### src/rtl/ps2_host_tx_pkg.sv
// Shared definitions for the PS/2 host transmitter: FSM states, error codes,
// keyboard command bytes and the microsecond-to-cycle helper.
package ps2_host_tx_pkg;

    localparam int CNT_W = 24;

    typedef enum logic [3:0] {
        ST_IDLE,
        ST_INHIBIT,
        ST_RTS,
        ST_WAIT_FIRST,
        ST_BITS,
        ST_WAIT_ACK,
        ST_WAIT_IDLE,
        ST_DONE,
        ST_ERR
    } state_t;

    typedef enum logic [1:0] {
        ERR_NONE  = 2'd0,
        ERR_START = 2'd1,
        ERR_FRAME = 2'd2,
        ERR_NOACK = 2'd3
    } err_code_t;

    localparam logic [7:0] CMD_SET_LED = 8'hED;
    localparam logic [7:0] CMD_RESET   = 8'hFF;
    localparam logic [7:0] CMD_ENABLE  = 8'hF4;
    localparam logic [7:0] ACK_BYTE    = 8'hFA;

    function automatic logic [CNT_W-1:0] us_to_cyc(input int clk_hz, input int us);
        return CNT_W'(clk_hz / 1_000_000 * us);
    endfunction

endpackage

### src/rtl/ps2_host_tx_if.sv
// Command-side handshake of the PS/2 host transmitter: byte request plus
// busy/done/err status back to the requester.
interface ps2_host_tx_if;
    logic [7:0] tx_data;
    logic       tx_valid;
    logic       tx_ready;
    logic       busy;
    logic       done;
    logic       err;
    logic [1:0] err_code;

    modport master (
        output tx_data, tx_valid,
        input  tx_ready, busy, done, err, err_code
    );

    modport slave (
        input  tx_data, tx_valid,
        output tx_ready, busy, done, err, err_code
    );
endinterface

### src/rtl/ps2_line_sync.sv
// PS/2 pin conditioning: 2-FF synchronizers on both lines, a run-length glitch
// filter on the clock and a one-cycle strobe on each filtered falling edge.
module ps2_line_sync #(
    parameter int FILTER_LEN = 8
) (
    input  logic clk,
    input  logic rst,
    input  logic ps2_clk_i,
    input  logic ps2_data_i,
    output logic clk_filt,
    output logic data_sync,
    output logic clk_fall
);

    localparam int FW = (FILTER_LEN > 1) ? $clog2(FILTER_LEN) : 1;

    logic [1:0]    clk_meta;
    logic [1:0]    data_meta;
    logic [FW-1:0] run_cnt;

    assign data_sync = data_meta[1];

    // NOTE: non-blocking assignments keep each meta stage one clock behind the
    // previous one; blocking here would collapse the chain into a single flop.
    always_ff @(posedge clk) begin
        if (!rst) begin
            clk_meta  <= 2'b11;
            data_meta <= 2'b11;
            clk_filt  <= 1'b1;
            run_cnt   <= '0;
            clk_fall  <= 1'b0;
        end else begin
            clk_meta  <= {clk_meta[0], ps2_clk_i};
            data_meta <= {data_meta[0], ps2_data_i};
            clk_fall  <= 1'b0;
            // A new level is taken only after FILTER_LEN consecutive samples of it.
            if (clk_meta[1] != clk_filt) begin
                if (run_cnt == FW'(FILTER_LEN - 1)) begin
                    clk_filt <= clk_meta[1];
                    clk_fall <= clk_filt;
                    run_cnt  <= '0;
                end else begin
                    run_cnt <= run_cnt + 1'b1;
                end
            end else begin
                run_cnt <= '0;
            end
        end
    end

endmodule

### src/rtl/ps2_host_tx.sv
// PS/2 host-to-device transmitter: inhibit, request-to-send, 10 host-driven bits
// clocked by the device, ACK check and return-to-idle, each phase timed out.
module ps2_host_tx
    import ps2_host_tx_pkg::*;
#(
    parameter int CLK_FREQ_HZ      = 50_000_000,
    parameter int INHIBIT_US       = 100,
    parameter int START_TIMEOUT_US = 15000,
    parameter int FRAME_TIMEOUT_US = 2000,
    parameter int FILTER_LEN       = 8
) (
    input  logic          clk,
    input  logic          rst,
    ps2_host_tx_if.slave  tx,
    input  logic          ps2_clk_i,
    input  logic          ps2_data_i,
    output logic          ps2_clk_oe,
    output logic          ps2_data_oe
);

    // The RTS cycle is the last cycle of the inhibit window, so the clock is held
    // low for exactly INHIBIT_CYC cycles in total.
    localparam logic [CNT_W-1:0] INHIBIT_LOAD = us_to_cyc(CLK_FREQ_HZ, INHIBIT_US) - CNT_W'(2);
    localparam logic [CNT_W-1:0] START_LOAD   = us_to_cyc(CLK_FREQ_HZ, START_TIMEOUT_US) - CNT_W'(1);
    localparam logic [CNT_W-1:0] FRAME_LOAD   = us_to_cyc(CLK_FREQ_HZ, FRAME_TIMEOUT_US) - CNT_W'(1);

    state_t           state;
    logic [CNT_W-1:0] cnt;
    logic [CNT_W-1:0] cnt_dec;
    logic [3:0]       bit_cnt;
    logic [9:0]       shreg;
    logic             clk_filt;
    logic             data_sync;
    logic             clk_fall;

    ps2_line_sync #(.FILTER_LEN(FILTER_LEN)) u_sync (
        .clk        (clk),
        .rst        (rst),
        .ps2_clk_i  (ps2_clk_i),
        .ps2_data_i (ps2_data_i),
        .clk_filt   (clk_filt),
        .data_sync  (data_sync),
        .clk_fall   (clk_fall)
    );

    assign cnt_dec = (cnt == '0) ? '0 : cnt - 1'b1;

    always_ff @(posedge clk) begin
        if (!rst) begin
            state       <= ST_IDLE;
            cnt         <= '0;
            bit_cnt     <= '0;
            shreg       <= '0;
            tx.tx_ready <= 1'b1;
            tx.busy     <= 1'b0;
            tx.done     <= 1'b0;
            tx.err      <= 1'b0;
            tx.err_code <= ERR_NONE;
            ps2_clk_oe  <= 1'b0;
            ps2_data_oe <= 1'b0;
        end else begin
            tx.done <= 1'b0;
            tx.err  <= 1'b0;
            unique case (state)
                ST_IDLE: begin
                    if (tx.tx_valid) begin
                        // Shift order: d[0]..d[7], odd parity, then the stop bit.
                        shreg       <= {1'b1, ~^tx.tx_data, tx.tx_data};
                        cnt         <= INHIBIT_LOAD;
                        ps2_clk_oe  <= 1'b1;
                        tx.tx_ready <= 1'b0;
                        tx.busy     <= 1'b1;
                        tx.err_code <= ERR_NONE;
                        state       <= ST_INHIBIT;
                    end
                end
                ST_INHIBIT: begin
                    if (cnt == '0) begin
                        ps2_data_oe <= 1'b1;
                        state       <= ST_RTS;
                    end else begin
                        cnt <= cnt_dec;
                    end
                end
                ST_RTS: begin
                    ps2_clk_oe <= 1'b0;
                    cnt        <= START_LOAD;
                    state      <= ST_WAIT_FIRST;
                end
                ST_WAIT_FIRST: begin
                    if (clk_fall) begin
                        ps2_data_oe <= ~shreg[0];
                        shreg       <= shreg >> 1;
                        bit_cnt     <= '0;
                        cnt         <= FRAME_LOAD;
                        state       <= ST_BITS;
                    end else if (cnt == '0) begin
                        ps2_data_oe <= 1'b0;
                        tx.err      <= 1'b1;
                        tx.err_code <= ERR_START;
                        state       <= ST_ERR;
                    end else begin
                        cnt <= cnt_dec;
                    end
                end
                ST_BITS: begin
                    cnt <= cnt_dec;
                    if (clk_fall) begin
                        ps2_data_oe <= ~shreg[0];
                        shreg       <= shreg >> 1;
                        bit_cnt     <= bit_cnt + 1'b1;
                        if (bit_cnt == 4'd8) state <= ST_WAIT_ACK;
                    end else if (cnt == '0) begin
                        ps2_data_oe <= 1'b0;
                        tx.err      <= 1'b1;
                        tx.err_code <= ERR_FRAME;
                        state       <= ST_ERR;
                    end
                end
                ST_WAIT_ACK: begin
                    cnt <= cnt_dec;
                    if (clk_fall) begin
                        if (!data_sync) begin
                            state <= ST_WAIT_IDLE;
                        end else begin
                            tx.err      <= 1'b1;
                            tx.err_code <= ERR_NOACK;
                            state       <= ST_ERR;
                        end
                    end else if (cnt == '0) begin
                        tx.err      <= 1'b1;
                        tx.err_code <= ERR_FRAME;
                        state       <= ST_ERR;
                    end
                end
                ST_WAIT_IDLE: begin
                    cnt <= cnt_dec;
                    if (clk_filt && data_sync) begin
                        tx.done <= 1'b1;
                        state   <= ST_DONE;
                    end else if (cnt == '0) begin
                        tx.err      <= 1'b1;
                        tx.err_code <= ERR_FRAME;
                        state       <= ST_ERR;
                    end
                end
                ST_DONE, ST_ERR: begin
                    tx.tx_ready <= 1'b1;
                    tx.busy     <= 1'b0;
                    state       <= ST_IDLE;
                end
                default: state <= ST_IDLE;
            endcase
        end
    end

endmodule

### src/flat_wrapper.sv
// flat-port wrapper written by rule: the top's interface ports become plain ports
module ps2_host_tx_flat import ps2_host_tx_pkg::*;
#(
    parameter int CLK_FREQ_HZ      = 50_000_000,
    parameter int INHIBIT_US       = 100,
    parameter int START_TIMEOUT_US = 15000,
    parameter int FRAME_TIMEOUT_US = 2000,
    parameter int FILTER_LEN       = 8
)
  (clk, rst, ps2_clk_i, ps2_data_i, ps2_clk_oe, ps2_data_oe, tx_tx_data, tx_tx_valid, tx_tx_ready, tx_busy, tx_done, tx_err, tx_err_code);
  ps2_host_tx_if tx_i ();
  input  logic clk;
  input  logic rst;
  input  logic ps2_clk_i;
  input  logic ps2_data_i;
  output logic ps2_clk_oe;
  output logic ps2_data_oe;
  input wire logic [$bits(tx_i.tx_data)-1:0] tx_tx_data;
  input wire logic [$bits(tx_i.tx_valid)-1:0] tx_tx_valid;
  output wire logic [$bits(tx_i.tx_ready)-1:0] tx_tx_ready;
  output wire logic [$bits(tx_i.busy)-1:0] tx_busy;
  output wire logic [$bits(tx_i.done)-1:0] tx_done;
  output wire logic [$bits(tx_i.err)-1:0] tx_err;
  output wire logic [$bits(tx_i.err_code)-1:0] tx_err_code;
  assign tx_i.tx_data = tx_tx_data;
  assign tx_i.tx_valid = tx_tx_valid;
  assign tx_tx_ready = tx_i.tx_ready;
  assign tx_busy = tx_i.busy;
  assign tx_done = tx_i.done;
  assign tx_err = tx_i.err;
  assign tx_err_code = tx_i.err_code;
  ps2_host_tx #(.CLK_FREQ_HZ(CLK_FREQ_HZ), .INHIBIT_US(INHIBIT_US), .START_TIMEOUT_US(START_TIMEOUT_US), .FRAME_TIMEOUT_US(FRAME_TIMEOUT_US), .FILTER_LEN(FILTER_LEN)) u_core (.clk(clk), .rst(rst), .tx(tx_i), .ps2_clk_i(ps2_clk_i), .ps2_data_i(ps2_data_i), .ps2_clk_oe(ps2_clk_oe), .ps2_data_oe(ps2_data_oe));
endmodule
### config.mk
export PLATFORM = ihp-sg13g2
export DESIGN_NAME = ps2_host_tx_flat
export DESIGN_NICKNAME = d
export VERILOG_FILES = /design/src/rtl/ps2_host_tx_pkg.sv /design/src/rtl/ps2_host_tx_if.sv /design/src/rtl/ps2_line_sync.sv /design/src/rtl/ps2_host_tx.sv /design/src/flat_wrapper.sv
export SDC_FILE = /design/constraint.sdc
export NUM_CORES = 1
export LEC_CHECK = 0
export ABC_AREA = 1
export BUFFER_PORTS_ARGS = -buffer_cell sg13g2_buf_2
export CAP_MARGIN = 15
export CELL_PAD_IN_SITES_DETAIL_PLACEMENT = 1
export CELL_PAD_IN_SITES_GLOBAL_PLACEMENT = 1
export CORE_MARGIN = 20
export CORE_UTILIZATION = 48
export CTS_CLUSTER_DIAMETER = 150
export DETAILED_ROUTE_END_ITERATION = 6
export PLACE_DENSITY_LB_ADDON = 0.25
export SYNTH_ARGS = -nofsm -noshare
export SYNTH_HDL_FRONTEND = slang
export SYNTH_SLANG_ARGS = --single-unit
### constraint.sdc
create_clock -name clk -period 1.9 [get_ports clk]
set_input_delay 0.095 -clock clk [delete_from_list [all_inputs] [get_ports clk]]
set_output_delay 0.095 -clock clk [all_outputs]
set_load 0.005 [all_outputs]
==> results of run 1 <==
-- worst reg2reg max path: stages, from the launching register on --
cell and delay, ps:
dfrbpq_1 200, nor2_2 100, nand3_1 130, nor2_2 150
nand4_1 230, nor3_2 170, buf_2 130, nand2_2 70
nor3_2 140, buf_1 130, nor3_1 60, nor2b_1 70
nand2_1 60, nor2_1 60, nor2_1 30
-- sequential cells by signal, summed over array words and instances, names as in the netlist --
register / cells
u_core.tx.err_code: 2
u_core.tx.done: 1
u_core.u_sync.clk_meta: 2
u_core.u_sync.clk_fall: 1
u_core.u_sync.run_cnt: 3
u_core.shreg: 10
u_core.tx.err: 1
u_core.u_sync.clk_filt: 1
u_core.tx.busy: 1
u_core.bit_cnt: 4
u_core.ps2_clk_oe: 1
u_core.cnt: 24
u_core.state: 4
u_core.tx.tx_ready: 1
u_core.ps2_data_oe: 1
u_core.u_sync.data_meta: 2
-- logic make-up (layout without fill, tap and decap cells) --
group                  count (synthesis)  after routing  share of synthesized area
AND/OR/NAND/NOR                      167            167                     0.2346
other                                  1             59                   0.001217
AO/OA/AOI/OAI                        113            113                     0.1792
buffers and inverters                 65            137                    0.06876
XOR/XNOR                              13             13                    0.03164
flip-flops                            59             59                     0.4846
-- timing repair --
item	CTS	global route
endpoints found under the setup margin	0	22
setup buffers	0	8
endpoints found under the hold margin	10	0
gates resized for setup	0	7
hold buffers	9	0
-- per-layer routing --
layer	vias up	global-route usage	part of all wire
Metal2	1421	0.2053	0.59
Metal4	0	0	0.027
Metal1	1618	-	-
Metal3	55	0.1017	0.38
Metal5	-	0	0
-- final cells by class --
class                           instances  area, sq um  area share
Sequential cell                        59         2890      0.3963
Multi-Input combinational cell        293         2673      0.3664
Timing Repair Buffer                   62        582.4     0.07985
Tie cell                               59        428.2     0.05871
Clock buffer                           17        391.9     0.05373
Inverter                               53        301.2     0.04129
Clock inverter                          5        27.22    0.003731
-- through the flow --
| step | area [sq um] | utilization | power, mW | std cells | setup TNS, ps |
|---|---|---|---|---|---|
| after global routing | 7294 | 0.6215 | 3.649 | 548 | -160.2 |
| after global placement | 6641 | 0.5659 | 2.435 | 509 | 0 |
| after detailed placement | 6641 | 0.5659 | 2.463 | 509 | 0 |
| after CTS | 7207 | 0.6141 | 3.491 | 540 | 0 |
| final | 7294 | 0.6215 | 3.498 | 548 | 0 |
| after floorplan | 6385 | - | 2.296 | 476 | 0 |
-- how the worst max path moves through the flow --
stage,from,endpoint,slack [ps],depth (start not counted)
after floorplan,u_core.cnt[0],u_core.tx.err_code[0],220,11
after global placement,u_core.cnt[0],u_core.tx.err_code[0],160,13
after detailed placement,u_core.cnt[5],u_core.tx.err_code[0],50,13
after CTS,u_core.cnt[5],u_core.tx.err_code[1],7,13
after global routing,u_core.cnt[0],u_core.tx.err_code[1],-60,13
final,u_core.cnt[0],u_core.state[1],70,14
-- power groups by stage --
stage / registers (mW) / logic [mW] / clock network, mW
after floorplan: 1.89 / 0.405 / 0
after global placement: 1.91 / 0.528 / 0
after detailed placement: 1.91 / 0.549 / 0
after CTS: 1.90 / 0.568 / 1.03
after global routing: 1.91 / 0.659 / 1.08
final: 1.90 / 0.588 / 1.01
-- cells in the final DEF (no fill, tap or decap), drive strengths merged --
cell,count
a21o,1
a21oi,63
a221oi,5
a22oi,1
and3,2
buf,70
dfrbpq,59
dlygate4sd3,9
inv,58
nand2,59
nand2b,12
nand3,9
nand3b,1
nand4,4
nor2,43
nor2b,20
nor3,14
nor4,2
o21ai,43
or2,1
tiehi,59
xnor2,12
xor2,1
==> results.toml, run 1 <==
[critical_path]
worst-path-buf-inv = 2
critPathMaxStageDelay_ps = 230
required_ps = 2120
crit_type = "reg -> reg"
start_kind = "flop"
reg2reg_slack_ps = 70
critPathSlowestCell = "nand4_1"
worst-endpoint-arrival_ps = 2050
reg2reg_to = "u_core.state[1]"
reg2regPathDepth = 14
worstPathCellList = "nor2_2 > nand3_1 > nor2_2 > nand4_1 > nor3_2 > buf_2 > nand2_2 > nor3_2 > buf_1 > nor3_1 > nor2b_1 > nand2_1 > nor2_1 > nor2_1"
r2r-start = "u_core.cnt[0]"
critPathMaxFanout = 5
cp-end-kind = "flop"
cpLargestDelayFamily = "simple AND/OR/NAND/NOR gates"

[finish]
num-fill-cells = 831
drive_above_1_share = 0.1077
area.growth.synth_to_final_pct = 22.30
diodes = 0
nets = 558

[grt]
grt_pass1_vias = 3194
grt_max_degree = 17
overflow = 0
grt_pass1_wl_mm = 19.66
grt_use_total = 0.07351
antenna_found_initial = 0

[yosys]
synth_cell_type_count = 29
synth_top_area_share = 0.4846
syn_area_sq_um = 5964
yosys_warnings = 1
synth_common_cells = "a21oi_1 (61), dfrbpq_1 (59), nand2_1 (56)"
synth_seq_area_share = 0.4846
yosysTopAreaCell = "dfrbpq_1"
ys_ff_latch = 59
ys.flop_type = "dfrbpq_1"
synth.area.top_cells = "dfrbpq_1 (48%), a21oi_1 (9.3%), nand2_1 (6.8%)"
synth_cells = 418
synth.most_common_cell = "a21oi_1"
syn_avg_cell_area_sq_um = 14.27

[detailed_routing]
metal2Wirelength_mm = 7.290
wl_metal4_microns = 334
wl_mm = 12.26
vias = 3094
viasPerCell = 5.646
wl_metal3_mm = 4.631
antenna_left = 0
avgRoutedWirePerCell_microns = 22.37
initialDrtViolationCount = 147
firstDrtPassIters = 4
post-route-drc-count = 0

[die]
nWellTaps = 0
start_util = 0.5082
rows = 28
die_y_microns = 151.5
die-width_microns = 151.5
die_area_sq_um = 22940
num_io_pins = 21
core_sq_um = 11740

[run_status]
violations = "max-fanout violations"
status = "finished with violations"

[power_and_ir_drop]
power_frac_seq = 0.543
pwr_density_cell_nw_per_um2 = 479.6
switching_share = 0.2251
p_leak_nw = 251.4
p_clk_frac = 0.288
p_switching_uw = 787.6
comb_power_share = 0.168
internal-power_mw = 2.710
vdd_ir_drop_max_mv = 4.087

[place]
io_buffer_count = 20
dp_worst_setup_slack_ps = 47.52
hpwl_mm = 9.079
gp_congestion = 0.4753

[clock_network]
clk_latency_ps = 330
clk_pin_slew_worst_paths_ps = 30
htreeDepth = 4
cts_num_sinks = 59
clockBufferDepth = 2
numCtsBuffers = 17
clock-root-buffer = "buf_4"
tritoncts = "done"

[sta]
timing.slew.headroom = 0.8550
drv_fanout = 1
fin_hold_ws_ps = 9.040
post-route-min-period_ps = 1834
fmax_mhz = 545.3
layout_setup_ws_ps = 66.31
tightest_slew_ps = 363.5
period_share = 0.9651
setup_viol = 0
hold_violations = 0
slew_viol_final = 0
finClkSkew_ps = 5.000

[hold_path]
holdPathEnd = "u_core.shreg[2]"
hold_path.class = "in -> reg"
hp-start = "tx_tx_data[2]"
hold_depth = 3

[job]
max-cap-violations = 0
(Power assumes the default switching activity.)
==> inputs of run 2 (changes only) <==
CORE_MARGIN = default   (was 20)
==> results.toml, run 2 (synthesis results as in run 1) <==
[clock_network]
clock-root-buffer = "buf_4"
clk_latency_ps = 330
numCtsBuffers = 17
cts_num_sinks = 59
htreeDepth = 4
clk_pin_slew_worst_paths_ps = 30
clockBufferDepth = 2
tritoncts = "done"

[die]
core_sq_um = 12150
nWellTaps = 0
rows = 29
start_util = 0.4907
die_area_sq_um = 21450
die-width_microns = 146.5
die_y_microns = 146.5
num_io_pins = 21

[detailed_routing]
metal2Wirelength_mm = 6.842
viasPerCell = 5.577
wl_metal4_microns = 248
wl_metal3_mm = 5.020
antenna_left = 0
vias = 3101
firstDrtPassIters = 4
wl_mm = 12.12
initialDrtViolationCount = 188
post-route-drc-count = 0
avgRoutedWirePerCell_microns = 21.80

[critical_path]
critPathMaxFanout = 7
worst-path-buf-inv = 2
reg2reg_slack_ps = 170
worst-endpoint-arrival_ps = 1940
cp-end-kind = "flop"
required_ps = 2110
cpLargestDelayFamily = "simple AND/OR/NAND/NOR gates"
crit_type = "reg -> reg"
start_kind = "flop"
worstPathCellList = "nor2_2 > nand3_1 > nor2_2 > nand4_1 > nor3_2 > nand4_1 > buf_4 > buf_2 > nand2_1 > nor2b_1 > o21ai_1 > a21oi_1"
critPathMaxStageDelay_ps = 220
critPathSlowestCell = "nor3_2"

[power_and_ir_drop]
p_leak_nw = 271.7
switching_share = 0.2261
p_clk_frac = 0.289
pwr_density_cell_nw_per_um2 = 474.5
power_frac_seq = 0.539
p_switching_uw = 795.6
comb_power_share = 0.172
vdd_ir_drop_max_mv = 4.340
internal-power_mw = 2.723

[place]
gp_congestion = 0.4646
hpwl_mm = 8.844
placed_area_sq_um = 6641
dp_worst_setup_slack_ps = -57.92
io_buffer_count = 20

[run_status]
violations = "max-fanout violations"
status = "finished with violations"

[sta]
layout_setup_ws_ps = 172.2
tightest_slew_ps = 517.0
period_share = 0.9094
fmax_mhz = 578.8
timing.slew.headroom = 0.7938
post-route-min-period_ps = 1728
drv_fanout = 1
slew_viol_final = 0
rsz0062_at_grt = "false"
finClkSkew_ps = 3.170
hold_violations = 0
setup_viol = 0

[finish]
drive_above_1_share = 0.1205
diodes = 0
final_common_cell = "a21oi_1"
largest-register = "u_core.cnt"
area.growth.synth_to_final_pct = 24.37
num-fill-cells = 853
nets = 566
final_area_sq_um = 7417
final_cell_mix = "a21oi_1 (60), tiehi (59), dfrbpq_1 (58), inv_1 (56), nand2_1 (54)"
largest_reg_flops = 24
largestRegisters = "u_core.cnt x24, u_core.shreg x10"

[grt]
overflow = 0
grt_pass1_vias = 3191
grt_use_total = 0.08172
antenna_found_initial = 0
grt_max_degree = 17
grt_pass1_wl_mm = 19.83

[hold_path]
hold_path.class = "in -> reg"

[job]
max-cap-violations = 0
## run 2: changes by cell type in the layout (fill, tap and decap cells not counted), moves of 2 or more
cell           before  now
buf_1              28   30
nor2_2              4    7
buf_4               2    4
nand2_2             3    5
nand2_1            56   54
dlygate4sd3_1       9   13
nor2_1             39   36
## run 2: final cells by class
cell class | instances | area [sq um] | area share
timing repair buffer | 70 | 691.3 | 0.09320
multi-input combinational | 293 | 2684 | 0.3618
inverter | 53 | 303.0 | 0.04085
tie | 59 | 428.2 | 0.05773
sequential | 59 | 2892 | 0.3899
clock inverter | 5 | 27.22 | 0.003669
clock buffer | 17 | 391.9 | 0.05284
## run 2: power by group through the flow
| stage | clock network [mW] | logic, mW | registers [mW] |
|---|---|---|---|
| 2_1_floorplan | 0 | 0.405 | 1.89 |
| 3_3_place_gp | 0 | 0.530 | 1.91 |
| 3_5_place_dp | 0 | 0.551 | 1.91 |
| 4_1_cts | 1.03 | 0.574 | 1.90 |
| 5_1_grt | 1.11 | 0.680 | 1.91 |
| 6_report | 1.02 | 0.605 | 1.90 |
## run 2: through the flow
stage	TNS, ps	hold slack (ps)	instances	utilization	power (mW)
2_1_floorplan	0	191.8	476	-	2.296
3_5_place_dp	-278.0	259.0	508	0.5464	2.463
4_1_cts	0	4.843	542	0.5979	3.505
5_1_grt	0	13.19	556	0.6102	3.696
3_3_place_gp	0	255.4	508	0.5464	2.438
6_report	0	17.71	556	0.6102	3.519
## run 2: worst paths after layout
| kind | startpoint | end | cells past startpoint |
|---|---|---|---|
| hold reg to reg | u_core.u_sync.clk_meta[0] | u_core.u_sync.clk_meta[1] | 1 |
| setup / recovery | u_core.cnt[1] | u_core.cnt[11] | 12 |
| setup reg to reg | u_core.cnt[1] | u_core.cnt[11] | 12 |
| hold / removal | tx_tx_data[4] | u_core.shreg[4] | 3 |
## run 2: worst reg2reg max path: stages (launching register included)
cell and delay [ps]:
dfrbpq_1 200, nor2_2 100, nand3_1 150, nor2_2 100
nand4_1 170, nor3_2 220, nand4_1 160, buf_4 120
buf_2 100, nand2_1 80, nor2b_1 50, o21ai_1 90
a21oi_1 70
## run 2: what timing repair did
item | 4_1_cts | 5_1_grt
hold buffers | 12 | 1
pin swaps | 0 | 6
hold endpoints to repair | 10 | 1
setup endpoints to repair | 11 | 29
gates resized for setup | 3 | 10
setup buffers | 0 | 13
## run 2: per-layer routing
metal / GRT usage / vias to the layer above / part of all wire
Metal1: - / 1637 / -
Metal2: 0.2155 / 1419 / 0.56
Metal3: 0.1222 / 43 / 0.41
Metal4: 0.0008637 / 2 / 0.020
Metal5: 0 / - / 0.00074
==> inputs of run 3 (changes only) <==
CORE_UTILIZATION = 40   (was 48)
clock period = 1.72 ns   (was 1.9 ns; I/O delays follow)
==> results.toml, run 3 (synthesis results as in run 1) <==
[run_status]
status = "finished with violations"
violations = "max-fanout violations"

[critical_path]
worst-path-buf-inv = 2
critPathSlowestCell = "dfrbpq_1"
reg2regPathDepth = 12
cpLargestDelayFamily = "simple AND/OR/NAND/NOR gates"
worstPathCellList = "nor3_2 > nand2_1 > nor2_2 > nand4_1 > nor3_2 > nand4_1 > buf_4 > buf_2 > nand2_1 > nor2b_1 > o21ai_1 > a21oi_1"
reg2reg_slack_ps = 120
reg2reg_to = "u_core.cnt[11]"
critPathMaxFanout = 8
worst-endpoint-arrival_ps = 1810
required_ps = 1930
critPathMaxStageDelay_ps = 210
r2r-start = "u_core.cnt[6]"
start_kind = "flop"
crit_type = "reg -> reg"
cp-end-kind = "flop"

[die]
die_y_microns = 157.1
die_area_sq_um = 24680
num_io_pins = 21
start_util = 0.4191
rows = 31
core_sq_um = 14230
die-width_microns = 157.1
nWellTaps = 0

[finish]
largestRegisters = "u_core.cnt x24, u_core.shreg x10"
register_area_sq_um = 2896
nets = 579
drive_above_1_share = 0.1195
final_cell_mix = "a21oi_1 (61), tiehi (59), inv_1 (57), dfrbpq_1 (56), nand2_1 (55)"
largest_reg_flops = 24
area.growth.synth_to_final_pct = 25.86
final_common_cell = "a21oi_1"
multi_input_area_sq_um = 2678
diodes = 0
largest-register = "u_core.cnt"
num-fill-cells = 1039

[power_and_ir_drop]
p_leak_nw = 393.8
comb_power_share = 0.178
internal-power_mw = 3.026
p_switching_uw = 875.7
p_clk_frac = 0.285
power_frac_seq = 0.537
pwr_density_cell_nw_per_um2 = 519.9
switching_share = 0.2244
vdd_ir_drop_max_mv = 10.13

[grt]
antenna_found_initial = 0
overflow = 0
grt_pass1_wl_mm = 20.02
grt_use_total = 0.07134
grt_max_degree = 17
grt_pass1_vias = 3242

[clock_network]
cts_num_sinks = 59
htreeDepth = 4
clock-root-buffer = "buf_4"
numCtsBuffers = 17
clk_pin_slew_worst_paths_ps = 30
clockBufferDepth = 2
clk_latency_ps = 330
tritoncts = "done"

[sta]
tightest_slew_ps = 298.3
post-route-min-period_ps = 1604
period_share = 0.9326
fin_hold_ws_ps = 267.3
fmax_mhz = 623.4
slew_viol_final = 0
layout_setup_ws_ps = 115.9
setup_viol = 0
hold_violations = 0
drv_fanout = 1
finClkSkew_ps = 3.320
timing.slew.headroom = 0.8810

[place]
gp_congestion = 0.4377
io_buffer_count = 20
hpwl_mm = 9.110
dp_worst_setup_slack_ps = 44.70

[hold_path]
hold_depth = 1
holdPathEnd = "u_core.u_sync.run_cnt[0]"
hold_path.class = "reg -> reg"
hp-start = "u_core.u_sync.run_cnt[0]"

[detailed_routing]
wl_mm = 12.50
initialDrtViolationCount = 167
post-route-drc-count = 0
vias = 3108
firstDrtPassIters = 4
antenna_left = 0
viasPerCell = 5.462
avgRoutedWirePerCell_microns = 21.96

[job]
max-cap-violations = 0
-- run 3: cell count changes in the layout (fill, tap and decap cells not counted), moves of 2 or more --
cell      before  now
buf_1         30   42
buf_2         24   27
buf_4          4    2
dfrbpq_1      58   56
dfrbpq_2       1    3
-- run 3: worst register-to-register path: cells and delay by family, from the launching register on --
kind | cells | stage delay (ps)
buf+inv | 2 | 240
simple gates | 8 | 880
compound gates | 2 | 160
flops | 1 | 210
-- run 3: what timing repair did --
item                                    4_1_cts  5_1_grt
resized for setup                             0       13
setup buffers                                 0       16
endpoints found under the setup margin        0       34
hold endpoints to repair                     10        2
hold buffers                                 11        1
-- run 3: stage by stage --
step	area, sq um	std cells	total power, mW	util	TNS, ps
finish	7506	569	3.902	0.5275	0
global route	7506	569	4.091	0.5275	-409.4
CTS	7330	552	3.879	0.5151	0
detailed placement	6731	519	2.737	0.4730	0
global placement	6731	519	2.719	0.4730	0
floorplan	6385	476	2.537	-	0
-- run 3: cell type report --
type                    count  share of cell area
repair buffers             83              0.1044
multi-input cells         293              0.3568
clock inverters             5            0.003626
tie cells                  59             0.05705
clock buffers              17             0.05221
inverters                  53             0.04013
flip-flops and latches     59              0.3858
-- run 3: routing by layer --
| metal | routed length, microns | share of wire | global-route usage | vias to the layer above |
|---|---|---|---|---|
| Metal5 | 0 | 0 | 0 | - |
| Metal4 | 472 | 0.038 | 0.0009239 | 0 |
| Metal3 | 4944 | 0.40 | 0.1041 | 64 |
| Metal2 | 7079 | 0.57 | 0.1898 | 1379 |
| Metal1 | - | - | - | 1665 |
-- run 3: worst max-delay path by stage --
stage                         start                     to  slack, ps  cells after the start
finish                u_core.cnt[6]         u_core.cnt[11]        120                     12
global route          u_core.cnt[1]  u_core.tx.err_code[0]        -50                     13
CTS                   u_core.cnt[5]         u_core.cnt[11]         40                     12
detailed placement    u_core.cnt[5]         u_core.cnt[17]         40                     11
global placement    u_core.state[2]        u_core.shreg[1]        150                     13
floorplan             u_core.cnt[0]  u_core.tx.err_code[0]         40                     11
-- run 3: power groups by stage --
stage / clock network [mW] / logic [mW] / registers (mW)
global route: 1.20 / 0.786 / 2.11
global placement: 0 / 0.616 / 2.10
floorplan: 0 / 0.447 / 2.09
detailed placement: 0 / 0.628 / 2.11
CTS: 1.14 / 0.649 / 2.09
finish: 1.11 / 0.693 / 2.10
